## src/rtl/regfile_wb_arbiter.sv

```systemverilog
// Shares the register file's single write port between the ALU and load writeback
// paths: round-robin grant, one registered write per cycle, forwarding, halt/drain.
module regfile_wb_arbiter #(
  parameter int DATA_W = 32,
  parameter int ADDR_W = 5,
  parameter int CNT_W  = 16
) (
  input  logic              clk,
  input  logic              reset,
  input  logic              req0_valid,
  input  logic [ADDR_W-1:0] req0_rd,
  input  logic [DATA_W-1:0] req0_data,
  output logic              req0_ready,
  input  logic              req1_valid,
  input  logic [ADDR_W-1:0] req1_rd,
  input  logic [DATA_W-1:0] req1_data,
  output logic              req1_ready,
  input  logic              halt_req,
  input  logic [ADDR_W-1:0] rs1,
  input  logic [ADDR_W-1:0] rs2,
  output logic              fwd1_hit,
  output logic              fwd2_hit,
  output logic [DATA_W-1:0] fwd_data,
  output logic              rf_we,
  output logic [ADDR_W-1:0] rf_rd,
  output logic [DATA_W-1:0] rf_din,
  output logic              halted,
  output logic [CNT_W-1:0]  conflict_cnt
);

  typedef enum logic [1:0] {
    RUN    = 2'd0,
    DRAIN  = 2'd1,
    HALTED = 2'd2
  } state_t;

  state_t state, state_next;
  logic   last_grant;  // 1 when req1 won the most recent handshake
  logic   grant0, grant1;
  logic   conflict;

  assign conflict = req0_valid & req1_valid;

  // NOTE: every signal driven here gets a default first, so no latch is inferred.
  always_comb begin
    state_next = state;
    grant0     = 1'b0;
    grant1     = 1'b0;
    case (state)
      RUN: begin
        if (halt_req) begin
          state_next = DRAIN;
        end else if (conflict) begin
          grant0 = last_grant;
          grant1 = ~last_grant;
        end else begin
          grant0 = req0_valid;
          grant1 = req1_valid;
        end
      end
      DRAIN:   state_next = HALTED;
      HALTED:  state_next = HALTED;
      default: state_next = RUN;
    endcase
  end

  // NOTE: sequential state uses <= so every register samples pre-edge values.
  always_ff @(posedge clk) begin
    if (reset) state <= RUN;
    else       state <= state_next;
  end

  // Write stage; a reset edge drops whatever was granted in the same cycle.
  always_ff @(posedge clk) begin
    if (reset) begin
      last_grant <= 1'b1;
      rf_we      <= 1'b0;
      rf_rd      <= '0;
      rf_din     <= '0;
    end else begin
      rf_we <= 1'b0;
      if (grant0) begin
        last_grant <= 1'b0;
        rf_we      <= (req0_rd != '0);
        rf_rd      <= req0_rd;
        rf_din     <= req0_data;
      end else if (grant1) begin
        last_grant <= 1'b1;
        rf_we      <= (req1_rd != '0);
        rf_rd      <= req1_rd;
        rf_din     <= req1_data;
      end
    end
  end

  // Counts contention even when a halt request suppresses the grant.
  always_ff @(posedge clk) begin
    if (reset) begin
      conflict_cnt <= '0;
    end else if (state == RUN && conflict && conflict_cnt != {CNT_W{1'b1}}) begin
      conflict_cnt <= conflict_cnt + 1'b1;
    end
  end

  assign req0_ready = grant0;
  assign req1_ready = grant1;
  assign halted     = (state == HALTED);

  assign fwd1_hit = rf_we & (rf_rd == rs1) & (rs1 != '0);
  assign fwd2_hit = rf_we & (rf_rd == rs2) & (rs2 != '0);
  assign fwd_data = rf_din;

endmodule

```

## config.mk

```make
export PLATFORM = asap7
export DESIGN_NAME = regfile_wb_arbiter
export DESIGN_NICKNAME = d
export VERILOG_FILES = /design/src/rtl/regfile_wb_arbiter.sv
export SDC_FILE = /design/constraint.sdc
export NUM_CORES = 1
export LEC_CHECK = 0
export ABC_AREA = 1
export BUFFER_PORTS_ARGS = -buffer_cell BUFx2_ASAP7_75t_R
export CORE_MARGIN = 1
export CORE_UTILIZATION = 50
export CORNER = WC
export CTS_CLUSTER_DIAMETER = 5
export DETAILED_ROUTE_END_ITERATION = 8
export PLACE_DENSITY = 0.83
export SLEW_MARGIN = 20
export SYNTH_ARGS = -nofsm -noshare
export SYNTH_HDL_FRONTEND = slang
export SYNTH_SLANG_ARGS = --single-unit
```

## constraint.sdc

```tcl
# times in ps, capacitances in fF
create_clock -name clk -period 860 [get_ports clk]
set_input_delay 129 -clock clk [delete_from_list [all_inputs] [get_ports clk]]
set_output_delay 129 -clock clk [all_outputs]
set_load 10 [all_outputs]
```

## asap7_excerpts/config.mk

```make
# Excerpt of asap7/config.mk
# The design's config.mk overrides what is set with ?=.
export DONT_USE_CELLS          = *x1p*_ASAP7* *xp*_ASAP7*
export DONT_USE_CELLS          += SDF* ICG*
export IO_PLACER_H             ?= M4
export IO_PLACER_V             ?= M5
export PLACE_DENSITY ?= 0.60
export MIN_ROUTING_LAYER       ?= M2
export MIN_CLK_ROUTING_LAYER   ?= M4
export MAX_ROUTING_LAYER       ?= M7
```

## asap7_excerpts/tech.lef

```lef
# Excerpt of asap7/lef/asap7_tech_1x_201209.lef
LAYER M2
  TYPE ROUTING ;
  DIRECTION HORIZONTAL ;
  WIDTH 0.018 ;
  PITCH 0.045 0.036 ;
END M2
LAYER M3
  TYPE ROUTING ;
  DIRECTION VERTICAL ;
  PITCH 0.036 ;
  WIDTH 0.018 ;
END M3
LAYER M4
  TYPE ROUTING ;
  DIRECTION HORIZONTAL ;
  PITCH 0.048 ;
  WIDTH 0.024 ;
END M4
LAYER M5
  TYPE ROUTING ;
  DIRECTION VERTICAL ;
  PITCH 0.048 ;
  WIDTH 0.024 ;
END M5
LAYER M6
  TYPE ROUTING ;
  DIRECTION HORIZONTAL ;
  PITCH 0.064 ;
  WIDTH 0.032 ;
END M6
LAYER M7
  TYPE ROUTING ;
  DIRECTION VERTICAL ;
  PITCH 0.064 ;
  WIDTH 0.032 ;
  TYPE ROUTING ;
  DIRECTION VERTICAL ;
END M7
# Excerpt of asap7/lef/asap7sc7p5t_28_R_1x_220121a.lef
SITE asap7sc7p5t
  CLASS CORE ;
  SIZE 0.054 BY 0.270 ;
END asap7sc7p5t
```

## asap7_excerpts/setRC.tcl

```tcl
# Excerpt of asap7/setRC.tcl
# Resistance in kohm and capacitance in fF, per um of wire. Final timing uses extracted values instead.
set_layer_rc -layer M2 -resistance 4.62311E-02 -capacitance 1.84542E-01
set_layer_rc -layer M3 -resistance 3.63251E-02 -capacitance 1.53955E-01
set_layer_rc -layer M4 -resistance 2.03083E-02 -capacitance 1.89434E-01
set_layer_rc -layer M5 -resistance 1.93005E-02 -capacitance 1.71593E-01
set_layer_rc -layer M6 -resistance 1.18619E-02 -capacitance 1.76146E-01
set_layer_rc -layer M7 -resistance 1.25311E-02 -capacitance 1.47030E-01
set_wire_rc -signal -resistance 3.23151E-02 -capacitance 1.73323E-01
set_wire_rc -clock -resistance 5.13971E-02 -capacitance 1.44549E-01
```

## asap7_excerpts/cells.lib

```liberty
/* An excerpt, not the whole library; the values are those that the flow read. Cells: for some kinds
   of gate, the type with the most instances after synthesis of run 1. Some cells of the worst setup
   path after layout of run 1 are included. Delay tables are given for some arcs of that path.
   Further tables are examples, with their first few index points only. All files have the units and
   conditions of the first. Other cells, attributes and tables are omitted. */
/* asap7/lib/NLDM/asap7sc7p5t_AO_RVT_SS_nldm_211120.lib.gz */
library (asap7sc7p5t_AO_RVT_SS_nldm_211120) {
  delay_model : table_lookup;
  capacitive_load_unit (1,ff);
  leakage_power_unit : "1pW";
  time_unit : "1ps";
  voltage_unit : "1V";
  nom_temperature : 100;
  nom_voltage : 0.63;
  operating_conditions (PVT_0P63V_100C) {
    process : 1;
    temperature : 100;
    voltage : 0.63;
  }
  cell (AOI21x1_ASAP7_75t_R) {
    area : 0.11664;
    leakage_power () {
      value : 1808.77;
    }
    pin (Y) {
      direction : output;
      function : "(!A1 * !B) + (!A2 * !B)";
    }
    pin (A1) {
      direction : input;
      capacitance : 1.02945;
    }
    pin (A2) {
      direction : input;
      capacitance : 0.885352;
    }
    pin (B) {
      direction : input;
      capacitance : 1.06635;
    }
  }
}
/* asap7/lib/NLDM/asap7sc7p5t_INVBUF_RVT_SS_nldm_220122.lib.gz */
library (asap7sc7p5t_INVBUF_RVT_SS_nldm_211120) {
  lu_table_template (delay_template_7x7_x1) {
    variable_1 : input_net_transition;
    variable_2 : total_output_net_capacitance;
  }
  cell (BUFx2_ASAP7_75t_R) {
    area : 0.0729;
    pin (Y) {
      direction : output;
      function : "A";
      timing () {
        related_pin : "A";
        timing_sense : positive_unate;
        timing_type : combinational;
        cell_rise (delay_template_7x7_x1) {
          index_1 ("5, 10, 20, 40, 80, 160, 320");
          index_2 ("1.44, 2.88, 5.76, 11.52, 23.04, 46.08, 92.16");
          values ( \
            "24.4071, 29.7048, 39.3654, 58.0474, 95.0163, 168.819, 316.285", \
            "26.3042, 31.6256, 41.1868, 59.9505, 96.839, 170.67, 318.201", \
            "29.897, 35.1704, 44.8399, 63.53, 100.531, 174.337, 321.807", \
            "36.702, 41.9959, 51.6744, 70.2806, 107.291, 181.112, 328.579", \
            "46.8935, 52.3365, 62.1418, 80.8792, 117.768, 191.583, 339.081", \
            "60.9308, 66.7068, 76.5867, 95.437, 132.318, 205.994, 353.48", \
            "79.8397, 86.3696, 96.8407, 115.442, 152.355, 226.391, 373.977" \
          );
        }
      }
    }
    pin (A) {
      direction : input;
      capacitance : 0.5065;
    }
  }
  cell (INVx1_ASAP7_75t_R) {
    area : 0.04374;
    leakage_power () {
      value : 707.158;
    }
    pin (Y) {
      direction : output;
      function : "!A";
    }
    pin (A) {
      direction : input;
      capacitance : 0.578766;
    }
  }
  cell (INVx2_ASAP7_75t_R) {
    area : 0.05832;
    pin (Y) {
      direction : output;
      function : "!A";
      timing () {
        related_pin : "A";
        timing_sense : negative_unate;
        timing_type : combinational;
        cell_fall (delay_template_7x7_x1) {
          index_1 ("5, 10, 20, 40, 80, 160, 320");
          index_2 ("1.44, 2.88, 5.76, 11.52, 23.04, 46.08, 92.16");
          values ( \
            "7.64839, 11.1772, 18.1694, 32.1173, 59.9632, 115.725, 227.122", \
            "9.46342, 13.0007, 20.0403, 33.9318, 61.8148, 117.44, 228.859", \
            "12.669, 16.7959, 23.8112, 37.7325, 65.6073, 121.241, 232.515", \
            "17.0873, 22.8326, 31.5101, 45.5291, 73.4547, 129.268, 240.304", \
            "23.0666, 31.2309, 43.3065, 60.842, 88.9141, 143.928, 254.577", \
            "31.041, 42.288, 59.2652, 84.1483, 119.386, 175.811, 286.956", \
            "41.5641, 57.5085, 81.2322, 115.708, 165.692, 236.708, 349.171" \
          );
        }
      }
    }
    pin (A) {
      direction : input;
      capacitance : 1.10936;
    }
  }
}
/* asap7/lib/NLDM/asap7sc7p5t_OA_RVT_SS_nldm_211120.lib.gz */
library (asap7sc7p5t_OA_RVT_SS_nldm_211120) {
  cell (OAI21x1_ASAP7_75t_R) {
    area : 0.11664;
    leakage_power () {
      value : 1909.21;
    }
    pin (Y) {
      direction : output;
      function : "(!A1 * !A2) + (!B)";
    }
    pin (A1) {
      direction : input;
      capacitance : 1.02824;
    }
    pin (A2) {
      direction : input;
      capacitance : 0.874367;
    }
    pin (B) {
      direction : input;
      capacitance : 1.16756;
    }
  }
}
/* asap7/lib/NLDM/asap7sc7p5t_SEQ_RVT_SS_nldm_220123.lib */
library (asap7sc7p5t_SEQ_RVT_SS_nldm_220123) {
  power_lut_template (passive_power_template_7x1) {
    variable_1 : input_transition_time;
  }
  cell (DFFHQNx1_ASAP7_75t_R) {
    area : 0.2916;
    leakage_power () {
      value : 3148.24;
    }
    pin (QN) {
      direction : output;
      function : "IQN";
    }
    pin (CLK) {
      direction : input;
      capacitance : 0.446638;
      internal_power () {
        when : "(!D * !QN)";
        fall_power (passive_power_template_7x1) {
          index_1 ("5, 10");
          values ( \
            "0.451302, 0.449199" \
          );
        }
      }
    }
    pin (D) {
      direction : input;
      capacitance : 0.524726;
    }
    ff (IQN,IQNN) {
      clocked_on : "CLK";
      next_state : "!D";
    }
  }
}
/* asap7/lib/NLDM/asap7sc7p5t_SIMPLE_RVT_SS_nldm_211120.lib.gz */
library (asap7sc7p5t_SIMPLE_RVT_SS_nldm_211120) {
  cell (NAND2x1_ASAP7_75t_R) {
    area : 0.08748;
    leakage_power () {
      value : 1019.9;
    }
    pin (Y) {
      direction : output;
      function : "(!A) + (!B)";
    }
    pin (A) {
      direction : input;
      capacitance : 0.924899;
    }
    pin (B) {
      direction : input;
      capacitance : 0.924444;
    }
  }
}
```

# Use of the excerpt's cells after synthesis of run 1
[synth_cell_usage]
columns = ["lib_cell", "count", "area_um2"]
rows = [
  ["INVx1", 63, 2.756],
  ["DFFHQNx1", 57, 16.621],
  ["NAND2x1", 51, 4.461],
  ["AOI21x1", 50, 5.832],
  ["OAI21x1", 45, 5.249],
  ["BUFx2", 44, 3.208],
  ["INVx2", 5, 0.292],
  ["other types (21)", 129, 12.903],
  ["total", 444, 51.322],
]

# Worst setup path after layout of run 1, arc by arc
# Extracted parasitics: loads include the wires, and delays are computed at the effective capacitance, not at the whole load.
[layout_launch]
path_kind = "reg2out"
launch_clock_arrival_ps = 91.1
[layout_path_arcs]
columns = ["lib_cell", "arc", "edges", "input_wire_delay_ps", "input_slew_ps", "load_cap_fF", "cell_delay_ps", "t_out_ps"]
rows = [
  ["DFFHQNx1", "CLK -> QN", "rise -> rise", 0.0, 44.7, 3.86, 109.6, 200.6],
  ["NAND2x2", "B -> Y", "rise -> fall", 0.3, 73.7, 2.12, 25.1, 226.1],
  ["NOR2x1", "B -> Y", "fall -> rise", 0.2, 28.6, 1.12, 21.3, 247.5],
  ["INVx2", "A -> Y", "rise -> fall", 0.0, 26.8, 3.52, 20.4, 268.0],
  ["NOR2x2", "B -> Y", "fall -> rise", 0.2, 23.7, 1.70, 18.3, 286.5],
  ["BUFx2", "A -> Y", "rise -> rise", 0.0, 22.5, 27.95, 111.3, 397.9],
  ["BUFx2", "A -> Y", "rise -> rise", 14.6, 222.8, 10.27, 98.6, 511.1],
]
[layout_capture]
arrival_ps = 512.4
t_required_ps = 731.0
path_slack_ps = 218.6

==> summary.md, run 1 <==
## STA
* **unrepaired setup endpoints after global routing** false
* **final slew viol count** 0
* **worst slew pin tran** 233.2 ps
* **Slew headroom** 0.2711
* **hold violation count in the final report** 0
* **final critical delay including setup and external delays** 641.4 ps
* **Clock Skews** 7.928 ps
* **Final setup viols** 0
* **maximum frequency from static timing analysis** 1559 MHz
* **Final TNS setup** 0 ps
* **Period Utilization, post-route** 0.7458

## Global route
* **first-pass GRT wire length** 1.912 mm
* **pin count of the biggest net entering global routing** 41
* **Global Route Usage Sum** 0.09907
* **vias in the first global route** 4,203
* **sum of overflow across all layers after global routing** 0

## Floorplanning
* **total number of placement rows** 37
* **die width** 12.13 µm
* **Placeable Area** 100.9 µm²
* **height of the die** 12.13 µm
* **die area** 147.2 µm²
* **top-level I/O count** 180
* **initial core utilization** 0.5087

## Setup path
* **endpoint class of the critical path** output port
* **most common cell type on the critical path** BUFx2_ASAP7_75t_R
* **Critical Path Fanout Max** 40
* **flop2flop setup slack** 359 ps
* **crit start category** flip-flop
* **Worst Setup Path Type** flip-flop to output port
* **Worst EP arrival** 512 ps
* **Crit path largest cell delay** 111 ps
* **r2r startpoint** conflict_cnt[4]
* **Critical Path Slowest Stage Cell** BUFx2_ASAP7_75t_R
* **data required time of the critical path** 731 ps
* **series of cell instances along the critical path** NAND2x2 -> NOR2x1 -> INVx2 -> NOR2x2 -> BUFx2 -> BUFx2
* **depth of the worst register-to-register path** 7
* **reg2reg end** conflict_cnt[1]

## Synthesis
* **synthesis warning total** 1
* **total of flip-flops plus latches after synthesis** 57
* **cell area after synthesis** 51.32 µm²
* **sequential element share of the synthesized area** 0.3239
* **net count after synthesis** 533
* **synthesized area per cell** 0.1156 µm²
* **post-synth cell types** 28
* **gate count of the mapped netlist** 444

## Route
* **total vias in the final route** 4,185
* **total M3 wirelength after detailed routing** 526 µm
* **post-route M2 wirelength** 418 µm
* **number of violations reported at the end of detailed-routing iteration 0** 57
* **Avg WL per Cell** 1.807 µm
* **total length of routed wires** 1.198 mm
* **DRC violation count after routing** 0
* **vias per std cell** 6.312
* **First-pass DRT Iterations** 3
* **residual antenna-violating net count after detailed routing** 0
* **M4 routed WL** 169 µm

## Final layout
* **Synth-to-Final Area Change** 24.06%
* **final net count** 674
* **share of post-route cells with drive strength above 1** 0.3973
* **n_diodes** 0
* **fillers** 561

## Clock network
* **Post-CTS Hold Buffers** 0
* **number of sinks handled by clock tree synthesis** 57
* **buffer depth of the longest clock path** 2
* **TritonCTS clock tree** done
* **number of instances resized during post-cts repair** 0
* **Root Buffer Master** BUFx2_ASAP7_75t_R
* **H-tree lvl count** 3
* **insertion delay to the later sink of the worst-skew pair** 91 ps
* **post-CTS setup repair buffer count** 0
* **number of clock buffers inserted by TritonCTS** 9
* **clock input transition at the sequential cells of the worst setup and hold paths** 45 ps

## Pwr
* **Sw Pwr** 72.05 µW
* **cell-internal power** 102.8 µW
* **switching part of the total** 0.4102
* **total power draw** 175.6 µW
* **Leak Pwr** 0.7769 µW
* **Comb pwr share** 0.406
* **Max VDD drop** 1.287 mV
* **part of the power in registers** 0.396
* **power per standard cell area** 2758 nW/µm²
* **clock network fraction of design power** 0.198

## Place
* **Final HPWL DP** 955.9 µm
* **final estimated routing congestion in global placement** 0.5647
* **count of input and output buffers** 179

## Worst hold path
* **endpoint with the worst hold slack** state[0]
* **path category of the worst min-delay check** input port to flip-flop
* **worst hold start** halt_req
* **Cells on Worst Hold Path** 2

## Status
* **run status** completed

## Job
* **number of max-cap violations** 0

[per-stage QoR]
step	worst slack, ps	hold WS, ps	instance area, µm²	util	instances
5_1_grt	195.0	53.30	63.67	0.6312	663
4_1_cts	224.7	62.19	63.67	0.6312	663
3_5_place_dp	279.6	88.59	62.53	0.6199	648
3_3_place_gp	284.4	86.18	62.53	0.6199	648
6_report	218.7	63.55	63.67	0.6312	663
2_1_floorplan	338.2	83.50	51.32	-	444
[power by group through the flow]
stage / clock, µW / sequential, µW / combinational, µW
floorplan: 0 / 71.8 / 58.9
global placement: 0 / 72.0 / 70.9
detailed placement: 0 / 72.1 / 71.5
CTS: 35.0 / 69.5 / 71.6
global route: 37.3 / 69.7 / 73.8
finish: 34.8 / 69.5 / 71.3
[Yosys cell counts]
cell type | instances | share of area
AND4x1_ASAP7_75t_R | 3 | 0.0060
INVx2_ASAP7_75t_R | 5 | 0.0057
NOR2x2_ASAP7_75t_R | 3 | 0.0085
OR3x1_ASAP7_75t_R | 2 | 0.0034
AOI21x1_ASAP7_75t_R | 50 | 0.11
XOR2x2_ASAP7_75t_R | 2 | 0.0063
AO221x1_ASAP7_75t_R | 1 | 0.0028
XNOR2x2_ASAP7_75t_R | 3 | 0.0094
AND2x2_ASAP7_75t_R | 9 | 0.015
OA21x2_ASAP7_75t_R | 8 | 0.016
BUFx3_ASAP7_75t_R | 5 | 0.0085
AOI211x1_ASAP7_75t_R | 1 | 0.0034
OAI21x1_ASAP7_75t_R | 45 | 0.10
AO21x1_ASAP7_75t_R | 47 | 0.080
DFFHQNx1_ASAP7_75t_R | 57 | 0.32
AND2x4_ASAP7_75t_R | 1 | 0.0028
BUFx4f_ASAP7_75t_R | 2 | 0.0045
AOI22x1_ASAP7_75t_R | 1 | 0.0028
NAND2x1_ASAP7_75t_R | 51 | 0.087
NAND2x2_ASAP7_75t_R | 2 | 0.0057
INVx1_ASAP7_75t_R | 63 | 0.054
OR4x1_ASAP7_75t_R | 4 | 0.0080
AND3x1_ASAP7_75t_R | 4 | 0.0068
NAND3x1_ASAP7_75t_R | 1 | 0.0031
BUFx2_ASAP7_75t_R | 44 | 0.063
OAI22x1_ASAP7_75t_R | 2 | 0.0057
BUFx6f_ASAP7_75t_R | 4 | 0.011
NOR2x1_ASAP7_75t_R | 24 | 0.041
[worst max path at each step]
stage                     from         end  slack, ps  cells after the start
floorplan             rf_rd[0]    fwd1_hit        338                      4
global placement    req0_valid  req0_ready        284                      6
detailed placement  req0_valid  req0_ready        280                      6
CTS                   state[0]  req0_ready        225                      6
global route          state[0]  req0_ready        195                      6
finish                state[0]  req0_ready        219                      6
[layer usage]
metal,part of all wire,track usage,vias to the layer above
M7,0,0,-
M6,0,0,0
M5,0.069,0.04308,0
M4,0.14,0.05321,96
M3,0.44,0.1799,290
M2,0.35,0.2147,2124
M1,-,-,1675
[kinds of logic after synthesis]
| group | count (synthesis) | synth area share |
|---|---|---|
| compound gates | 155 | 0.3267 |
| xor+xnor | 5 | 0.01563 |
| simple gates | 104 | 0.1875 |
| buf+inv | 123 | 0.1463 |
| flops | 57 | 0.3239 |
[layout make-up]
type	count	area, µm²	area share
clock buffer	15	1.137	0.01786
multi-input combinational	264	27.21	0.4273
sequential	57	16.62	0.2610
inverter	68	3.047	0.04786
timing repair buffer	185	13.50	0.2120
tap	74	2.158	0.03389
[flip-flops by register name (all words and copies together), names as in the netlist]
register	count
fwd_data	32
conflict_cnt	16
rf_rd	5
state	2
last_grant	1
rf_we	1
[worst max-delay path, delay by kind of cell, from the launching register on]
family        cells  cell delay, ps
buf+inv           3             230
simple gates      3              65
flops             1             110
[cells in the final DEF (no fill, tap or decap)]
master / instances
BUFx2_ASAP7_75t_R: 198
INVx1_ASAP7_75t_R: 63
DFFHQNx1_ASAP7_75t_R: 57
NAND2x1_ASAP7_75t_R: 51
AOI21x1_ASAP7_75t_R: 50
AO21x1_ASAP7_75t_R: 46
OAI21x1_ASAP7_75t_R: 45
NOR2x1_ASAP7_75t_R: 24
AND2x2_ASAP7_75t_R: 9
OA21x2_ASAP7_75t_R: 8
INVx2_ASAP7_75t_R: 5
OR4x1_ASAP7_75t_R: 4
AND3x1_ASAP7_75t_R: 4
NOR2x2_ASAP7_75t_R: 3
XNOR2x2_ASAP7_75t_R: 3
AND4x1_ASAP7_75t_R: 3
NAND2x2_ASAP7_75t_R: 2
OAI22x1_ASAP7_75t_R: 2
OR3x1_ASAP7_75t_R: 2
XOR2x2_ASAP7_75t_R: 2
AO221x1_ASAP7_75t_R: 1
AOI211x1_ASAP7_75t_R: 1
AOI22x1_ASAP7_75t_R: 1
NAND3x1_ASAP7_75t_R: 1
AND2x4_ASAP7_75t_R: 1
AO21x2_ASAP7_75t_R: 1
BUFx4f_ASAP7_75t_R: 1
BUFx3_ASAP7_75t_R: 1
No activity file was read; power rests on OpenSTA's default activity.
==> run 2: changes to the inputs <==
- ABC_AREA: 1 -> 0
- CORE_UTILIZATION: 50 -> 44
- PLACE_DENSITY: 0.83 -> 0.79
- clock period: 860 -> 540 ps (I/O delays scaled with it)
==> run 2 against run 1 <==
Net effect: critical path depth decreased by 1; total power increased by 59%; setup slack got worse by 200 ps; clock skew decreased by 0.32 ps; via count increased by 2.2%; first-iteration DRC count increased by 23%; clock-buffer cell count decreased by 2; sequential power increased by 63%; synthesized area decreased by 3.6%; synthesized cell count decreased by 4.3%; largest power group is now registers; highest routed layer unchanged.
==> summary.md, run 2 <==
## Status
* **run status** completed, unchanged

## STA
* **final slew viol count** 0, unchanged
* **Clock Skews** 7.611 ps, was 7.928 ps
* **worst slew pin tran** 215.4 ps, was 233.2 ps
* **unrepaired setup endpoints after global routing** false, unchanged
* **Final TNS setup** 0 ps, unchanged
* **maximum frequency from static timing analysis** 1909 MHz
* **Period Utilization, post-route** 0.9702
* **hold violation count in the final report** 0, unchanged
* **Final setup viols** 0, unchanged
* **Slew headroom** 0.3269, was 0.2711
* **Final Hold Slack** 17.00 ps, was 63.55 ps
* **final critical delay including setup and external delays** 523.9 ps

## Synthesis
* **most common flop cell mapped by yosys** DFFHQNx1_ASAP7_75t_R, unchanged
* **cell area after synthesis** 49.46 µm², was 51.32 µm²
* **post-synth top area cell** DFFHQNx1_ASAP7_75t_R, unchanged
* **async set or reset register ratio after synthesis** 0, unchanged
* **gate count of the mapped netlist** 425, was 444
* **net count after synthesis** 514, was 533
* **most instantiated cells after synthesis** 78 x OA21x2_ASAP7_75t_R, 62 x INVx1_ASAP7_75t_R, 58 x BUFx2_ASAP7_75t_R, was 63 x INVx1_ASAP7_75t_R, 57 x DFFHQNx1_ASAP7_75t_R, 51 x NAND2x1_ASAP7_75t_R
* **main area contributors after synthesis** DFFHQNx1_ASAP7_75t_R 34%, OA21x2_ASAP7_75t_R 16%, AOI21x1_ASAP7_75t_R 9.4%, BUFx2_ASAP7_75t_R 8.5%, AO21x1_ASAP7_75t_R 7.8%, was DFFHQNx1_ASAP7_75t_R 32%, AOI21x1_ASAP7_75t_R 11%, OAI21x1_ASAP7_75t_R 10%, NAND2x1_ASAP7_75t_R 8.7%, AO21x1_ASAP7_75t_R 8.0%
* **area share of xor/xnor cells in the synthesized design** 0.03950, was 0.01563
* **share of the synthesized area in the top cell type** 0.3361, was 0.3239
* **post-synth cell types** 29, was 28
* **adder-cell share of the synthesized area** 0, unchanged
* **dominant combinational cell family by area after synthesis** compound AO/OA/AOI/OAI gates, unchanged
* **most frequent cell after synthesis** OA21x2_ASAP7_75t_R, was INVx1_ASAP7_75t_R
* **sequential element share of the synthesized area** 0.3361, was 0.3239
* **synthesized area per cell** 0.1164 µm², was 0.1156 µm²
* **fraction of the mapped netlist area in compound gates** 0.3579, was 0.3267
* **synthesis warning total** 1, unchanged
* **total of flip-flops plus latches after synthesis** 57, unchanged
* **simple-gate area share of the yosys netlist** 0.1197, was 0.1875

## Pwr
* **power per standard cell area** 4478 nW/µm², was 2758 nW/µm²
* **Max VDD drop** 2.200 mV, was 1.287 mV
* **total power draw** 279.8 µW, was 175.6 µW
* **Leak Pwr** 0.8408 µW, was 0.7769 µW

## Route
* **First-pass DRT Iterations** 4, was 3
* **residual antenna-violating net count after detailed routing** 0, unchanged
* **post-route M2 wirelength** 434 µm, was 418 µm
* **Avg WL per Cell** 1.884 µm, was 1.807 µm
* **total M3 wirelength after detailed routing** 533 µm, was 526 µm
* **highest metal used** M5, unchanged
* **vias per std cell** 6.634, was 6.312
* **total length of routed wires** 1.215 mm, was 1.198 mm
* **DRC violation count after routing** 0, unchanged
* **number of violations reported at the end of detailed-routing iteration 0** 70, was 57
* **M4 routed WL** 151 µm, was 169 µm
* **total vias in the final route** 4,279, was 4,185

## Clock network
* **number of sinks handled by clock tree synthesis** 57, unchanged
* **H-tree lvl count** 3, unchanged
* **number of clock buffers inserted by TritonCTS** 9, unchanged
* **clock input transition at the sequential cells of the worst setup and hold paths** 44 ps, was 45 ps
* **Root Buffer Master** BUFx2_ASAP7_75t_R, unchanged
* **TritonCTS clock tree** done, unchanged
* **buffer depth of the longest clock path** 2, unchanged
* **insertion delay to the later sink of the worst-skew pair** 89 ps, was 91 ps

## Floorplanning
* **die area** 158.8 µm², was 147.2 µm²
* **initial core utilization** 0.4578, was 0.5087
* **die width** 12.60 µm, was 12.13 µm
* **top-level I/O count** 180, unchanged
* **height of the die** 12.60 µm, was 12.13 µm
* **Placeable Area** 108.0 µm², was 100.9 µm²
* **total number of placement rows** 38, was 37

## Setup path
* **Worst Setup Path Type** flip-flop to output port, unchanged
* **Critical Path Fanout Max** 5, was 40
* **Worst EP arrival** 443 ps, was 512 ps
* **series of cell instances along the critical path** XNOR2x2 -> OR5x1 -> AO21x1 -> INVx1 -> BUFx2, was NAND2x2 -> NOR2x1 -> INVx2 -> NOR2x2 -> BUFx2 -> BUFx2
* **endpoint class of the critical path** output port, unchanged
* **crit start category** flip-flop, unchanged
* **Top delay family on crit path** flip-flops, was buffers and inverters
* **Critical Path Slowest Stage Cell** DFFHQNx1_ASAP7_75t_R, was BUFx2_ASAP7_75t_R
* **Crit path largest cell delay** 109 ps, was 111 ps
* **sum of buffers and inverters on the critical path** 2, was 3
* **data required time of the critical path** 459 ps, was 731 ps

## Place
* **Final HPWL DP** 914.9 µm, was 955.9 µm
* **final estimated routing congestion in global placement** 0.5398, was 0.5647
* **count of input and output buffers** 179, unchanged

## Global route
* **sum of overflow across all layers after global routing** 0, unchanged
* **first-pass GRT wire length** 1.923 mm, was 1.912 mm
* **Global Route Usage Sum** 0.09139, was 0.09907
* **vias in the first global route** 4,214, was 4,203
* **pin count of the biggest net entering global routing** 40, was 41

## Final layout
* **share of post-route cells with drive strength above 1** 0.5431, was 0.3973
* **utilization after layout** 0.5783, was 0.6312
* **leading cell types in the layout, fill and taps excluded** 195 x BUFx2_ASAP7_75t_R, 78 x OA21x2_ASAP7_75t_R, 60 x INVx1_ASAP7_75t_R, 57 x DFFHQNx1_ASAP7_75t_R, 44 x AO21x1_ASAP7_75t_R, was 198 x BUFx2_ASAP7_75t_R, 63 x INVx1_ASAP7_75t_R, 57 x DFFHQNx1_ASAP7_75t_R, 51 x NAND2x1_ASAP7_75t_R, 50 x AOI21x1_ASAP7_75t_R
* **number of flip-flops under the largest register name** 32, unchanged
* **most common library cell in the layout ignoring fill and taps** BUFx2_ASAP7_75t_R, unchanged
* **final net count** 656, was 674
* **Synth-to-Final Area Change** 26.33%, was 24.06%
* **n_diodes** 0, unchanged

## Worst hold path
* **path category of the worst min-delay check** input port to flip-flop, unchanged

## Job
* **number of max-cap violations** 0, unchanged

## run 2: cell types whose count changed in the layout (fill, tap and decap cells not counted), moves of 10 or more
| cell | delta |
|---|---|
| OAI21x1_ASAP7_75t_R | -38 |
| NAND2x1_ASAP7_75t_R | -46 |
| AOI21x1_ASAP7_75t_R | -10 |
| OR3x1_ASAP7_75t_R | +10 |
| OA21x2_ASAP7_75t_R | +70 |
| NOR2x1_ASAP7_75t_R | -18 |
## run 2: worst reg2reg max path: stages (launching register included)
cell and delay (ps):
DFFHQNx1_ASAP7_75t_R 117, OR4x1_ASAP7_75t_R 89, OR4x1_ASAP7_75t_R 75, OR5x1_ASAP7_75t_R 86, XNOR2x1_ASAP7_75t_R 25, AND2x4_ASAP7_75t_R 30
## run 2: worst paths after layout
kind                    startpoint          endpoint  slack [ps]  cells after the start
setup / recovery          rf_rd[0]          fwd2_hit          16                      5
hold / removal               reset  conflict_cnt[15]          17                      2
setup reg to reg   conflict_cnt[2]  conflict_cnt[11]          98                      5
hold reg to reg   conflict_cnt[12]  conflict_cnt[12]          87                      1
## run 2: logic make-up (layout without fill, tap and decap cells)
| group | Yosys count | count (layout) |
|---|---|---|
| buffers and inverters | 123 | 267 |
| DFF | 57 | 57 |
| AOI/OAI and AO/OA | 172 | 172 |
| and+or+nand+nor | 61 | 61 |
| xor gates and xnor gates | 12 | 12 |
## run 2: metrics by stage
step / instance area (µm²) / std cells / worst slack, ps
global placement: 60.87 / 626 / 106.7
finish: 62.48 / 645 / 16.08
CTS: 61.95 / 639 / 1.795
global route: 62.48 / 645 / 0.4675
detailed placement: 60.87 / 626 / 104.8
floorplan: 49.46 / 425 / 93.17
## run 2: where the power goes
group / switching [µW] / total, µW / leakage [µW] / internal (µW)
Sequential: 5.45 / 113 / 0.153 / 107
Combinational: 72.3 / 112 / 0.673 / 39.4
Clock: 32.1 / 54.4 / 0.0151 / 22.3
## run 2: area by class of cell
class                           instances  area, µm²
Fill cell                             583      45.56
Multi-Input combinational cell        245      25.63
Sequential cell                        57      16.62
Timing Repair Buffer                  192      14.19
Inverter                               62      2.741
Tap cell                               76      2.216
Clock buffer                           13      1.079
## run 2: what timing repair did
item,4_1_cts,5_1_grt
endpoints found under the setup margin,0,4
setup buffers,0,6
gates resized for setup,0,3
hold buffers,0,0
## run 2: per-layer routing
layer,GRT usage,vias to the layer above
M3,0.1660,342
M2,0.1978,2147
M7,0,-
M4,0.03674,116
M1,-,1674
M6,0,0
M5,0.05165,0
==> run 3: changes to the inputs <==
- CORE_ASPECT_RATIO: unset -> 1.25
- clock period: 540 -> 450 ps (I/O delays scaled with it)
==> run 3 against run 2 <==
Net effect: the flow now finishes with violations (setup timing); sequential share of layout area is 0.83 points lower; routed wire length up 1.8%; clock-buffer cell count rose by 1; worst hold slack lost 8.4 ps; combinational power rose by 21%; sequential power grew 20%; non-clock buffer count grew 12; core utilization increased by 0.95 points; clock skew shrank 2.0 ps; highest routed layer unchanged.
==> summary.md, run 3 (synthesis gave the netlist of run 2 again) <==
## STA
* **Slew headroom** 0.5182, was 0.3269
* **worst slew pin tran** 154.2 ps, was 215.4 ps
* **Final Hold Slack** 8.609 ps, was 17.00 ps
* **Final setup viols** 2, was 0
* **final setup slack of the worst path** -25.66 ps, was 16.08 ps
* **Final TNS setup** -51.19 ps, was 0 ps
* **Period Utilization, post-route** 1.057
* **maximum frequency from static timing analysis** 2102 MHz
* **final critical delay including setup and external delays** 475.7 ps
* **Clock Skews** 5.651 ps, was 7.611 ps
* **final slew viol count** 0, unchanged
* **unrepaired setup endpoints after global routing** true, was false
* **hold violation count in the final report** 0, unchanged

## Floorplanning
* **top-level I/O count** 180, unchanged
* **initial core utilization** 0.4508, was 0.4578
* **Placeable Area** 109.7 µm², was 108.0 µm²
* **die width** 11.48 µm, was 12.60 µm
* **total number of placement rows** 43, was 38
* **height of the die** 13.85 µm, was 12.60 µm
* **die area** 159.1 µm², was 158.8 µm²

## Pwr
* **power per standard cell area** 5661 nW/µm², was 4478 nW/µm²
* **part of the power in registers** 0.372, was 0.404
* **Leak Pwr** 0.8848 µW, was 0.8408 µW
* **switching part of the total** 0.3708, was 0.3926
* **Comb pwr share** 0.373, was 0.402
* **total power draw** 365.1 µW, was 279.8 µW
* **clock network fraction of design power** 0.254, was 0.194
* **Sw Pwr** 135.4 µW, was 109.8 µW
* **Max VDD drop** 2.553 mV, was 2.200 mV
* **cell-internal power** 228.8 µW, was 169.1 µW

## Final layout
* **leading cell types in the layout, fill and taps excluded** 196 x BUFx2_ASAP7_75t_R, 78 x OA21x2_ASAP7_75t_R, 60 x INVx1_ASAP7_75t_R, 57 x DFFHQNx1_ASAP7_75t_R, 44 x AO21x1_ASAP7_75t_R, was 195 x BUFx2_ASAP7_75t_R, 78 x OA21x2_ASAP7_75t_R, 60 x INVx1_ASAP7_75t_R, 57 x DFFHQNx1_ASAP7_75t_R, 44 x AO21x1_ASAP7_75t_R
* **number of flip-flops under the largest register name** 32, unchanged
* **n_diodes** 0, unchanged
* **final net count** 668, was 656
* **Synth-to-Final Area Change** 30.40%, was 26.33%
* **post-route standard cell area excluding fillers** 64.49 µm², was 62.48 µm²
* **most common library cell in the layout ignoring fill and taps** BUFx2_ASAP7_75t_R, unchanged
* **share of post-route cells with drive strength above 1** 0.5540, was 0.5431

## Clock network
* **Post-CTS Hold Buffers** 0, unchanged
* **clock input transition at the sequential cells of the worst setup and hold paths** 30 ps, was 44 ps
* **H-tree lvl count** 3, unchanged
* **insertion delay to the later sink of the worst-skew pair** 88 ps, was 89 ps
* **number of clock buffers inserted by TritonCTS** 9, unchanged
* **number of sinks handled by clock tree synthesis** 57, unchanged
* **Root Buffer Master** BUFx4_ASAP7_75t_R, was BUFx2_ASAP7_75t_R
* **TritonCTS clock tree** done, unchanged
* **buffer depth of the longest clock path** 2, unchanged

## Route
* **Avg WL per Cell** 1.849 µm, was 1.884 µm
* **vias per std cell** 6.444, was 6.634
* **First-pass DRT Iterations** 3, was 4
* **residual antenna-violating net count after detailed routing** 0, unchanged
* **DRC violation count after routing** 0, unchanged
* **total length of routed wires** 1.237 mm, was 1.215 mm
* **total vias in the final route** 4,311, was 4,279
* **number of violations reported at the end of detailed-routing iteration 0** 98, was 70

## Global route
* **M2 GRT Util** 0.1869, was 0.1978
* **Most Used Layer, Global Route** M2, unchanged
* **global-route M3 utilization** 0.1745, was 0.1660
* **M4 track demand over resource in global routing** 0.03593, was 0.03674
* **sum of overflow across all layers after global routing** 0, unchanged
* **first-pass GRT wire length** 1.937 mm, was 1.923 mm
* **pin count of the biggest net entering global routing** 40, unchanged
* **vias in the first global route** 4,321, was 4,214
* **Global Route Usage Sum** 0.09343, was 0.09139

## Setup path
* **Worst Setup Path Type** flip-flop to output port, unchanged
* **Worst EP arrival** 408 ps, was 443 ps
* **Critical Path Fanout Max** 3, was 5
* **crit start category** flip-flop, unchanged
* **data required time of the critical path** 383 ps, was 459 ps
* **endpoint class of the critical path** output port, unchanged

## Job
* **number of max-cap violations** 0, unchanged

## Status
* **violated checks** setup timing
* **run status** finished, violations left, was completed

## Place
* **count of input and output buffers** 179, unchanged
* **final estimated routing congestion in global placement** 0.5361, was 0.5398
* **Area after DPL** 61.92 µm², was 60.87 µm²
* **Final HPWL DP** 952.8 µm, was 914.9 µm
* **Worst Setup Slack post-DPL** 36.15 ps, was 104.8 ps

## Worst hold path
* **path category of the worst min-delay check** input port to flip-flop, unchanged

run 3: cell types whose count changed in the layout (fill, tap and decap cells not counted):
cell,change
INVx3_ASAP7_75t_R,+2
BUFx5_ASAP7_75t_R,+1
BUFx4_ASAP7_75t_R,+9
INVx2_ASAP7_75t_R,-1
BUFx6f_ASAP7_75t_R,+2
BUFx2_ASAP7_75t_R,+1
BUFx3_ASAP7_75t_R,-2
BUFx10_ASAP7_75t_R,+2
run 3: metrics by stage:
step / util / cells
after floorplan: - / 425
after global placement: 0.5644 / 646
after detailed placement: 0.5644 / 646
after CTS: 0.5856 / 666
after global routing: 0.5878 / 669
final: 0.5878 / 669
run 3: power groups by stage:
stage          clock [µW]  sequential [µW]  combinational [µW]
2_1_floorplan           0              140                 110
3_3_place_gp            0              141                 133
3_5_place_dp            0              141                 134
4_1_cts              93.7              136                 136
5_1_grt              97.9              136                 141
6_report             92.9              136                 136
run 3: layer usage:
metal	share of wire	routed length [µm]
M2	0.35	431
M3	0.45	553
M4	0.11	133
M5	0.096	119
M6	0	0
M7	0	0
run 3: area by class of cell:
class                      count  area (µm²)
sequential                    57       16.62
multi-input combinational    245       25.63
inverter                      62       2.756
clock inverter                 1     0.07290
tap                           86       2.508
timing repair buffer         204       15.27
fill                         595       45.23
clock buffer                  14       1.633
run 3: worst max-delay path: stages, from the launching register on:
cell and delay [ps]:
DFFHQNx1_ASAP7_75t_R 97, XNOR2x2_ASAP7_75t_R 62, OR5x1_ASAP7_75t_R 72, AO21x1_ASAP7_75t_R 36, INVx1_ASAP7_75t_R 17, BUFx6f_ASAP7_75t_R 35
run 3: path summary, 6_finish.rpt:
| path | start | end | slack (ps) | depth (start not counted) |
|---|---|---|---|---|
| worst max-delay path | rf_rd[2] | fwd1_hit | -26 | 5 |
| worst min-delay path | reset | conflict_cnt[15] | 9 | 2 |
| worst max register to register | state[1] | conflict_cnt[14] | 31 | 6 |
| worst min register to register | conflict_cnt[12] | conflict_cnt[12] | 88 | 1 |
run 3: repair_timing:
item | CTS | global route
endpoints found under the hold margin | 0 | 0
gates cloned | 0 | 0
endpoints found under the setup margin | 4 | 4
pin swaps | 6 | 1
resized for setup | 10 | 1
setup buffers | 5 | 3
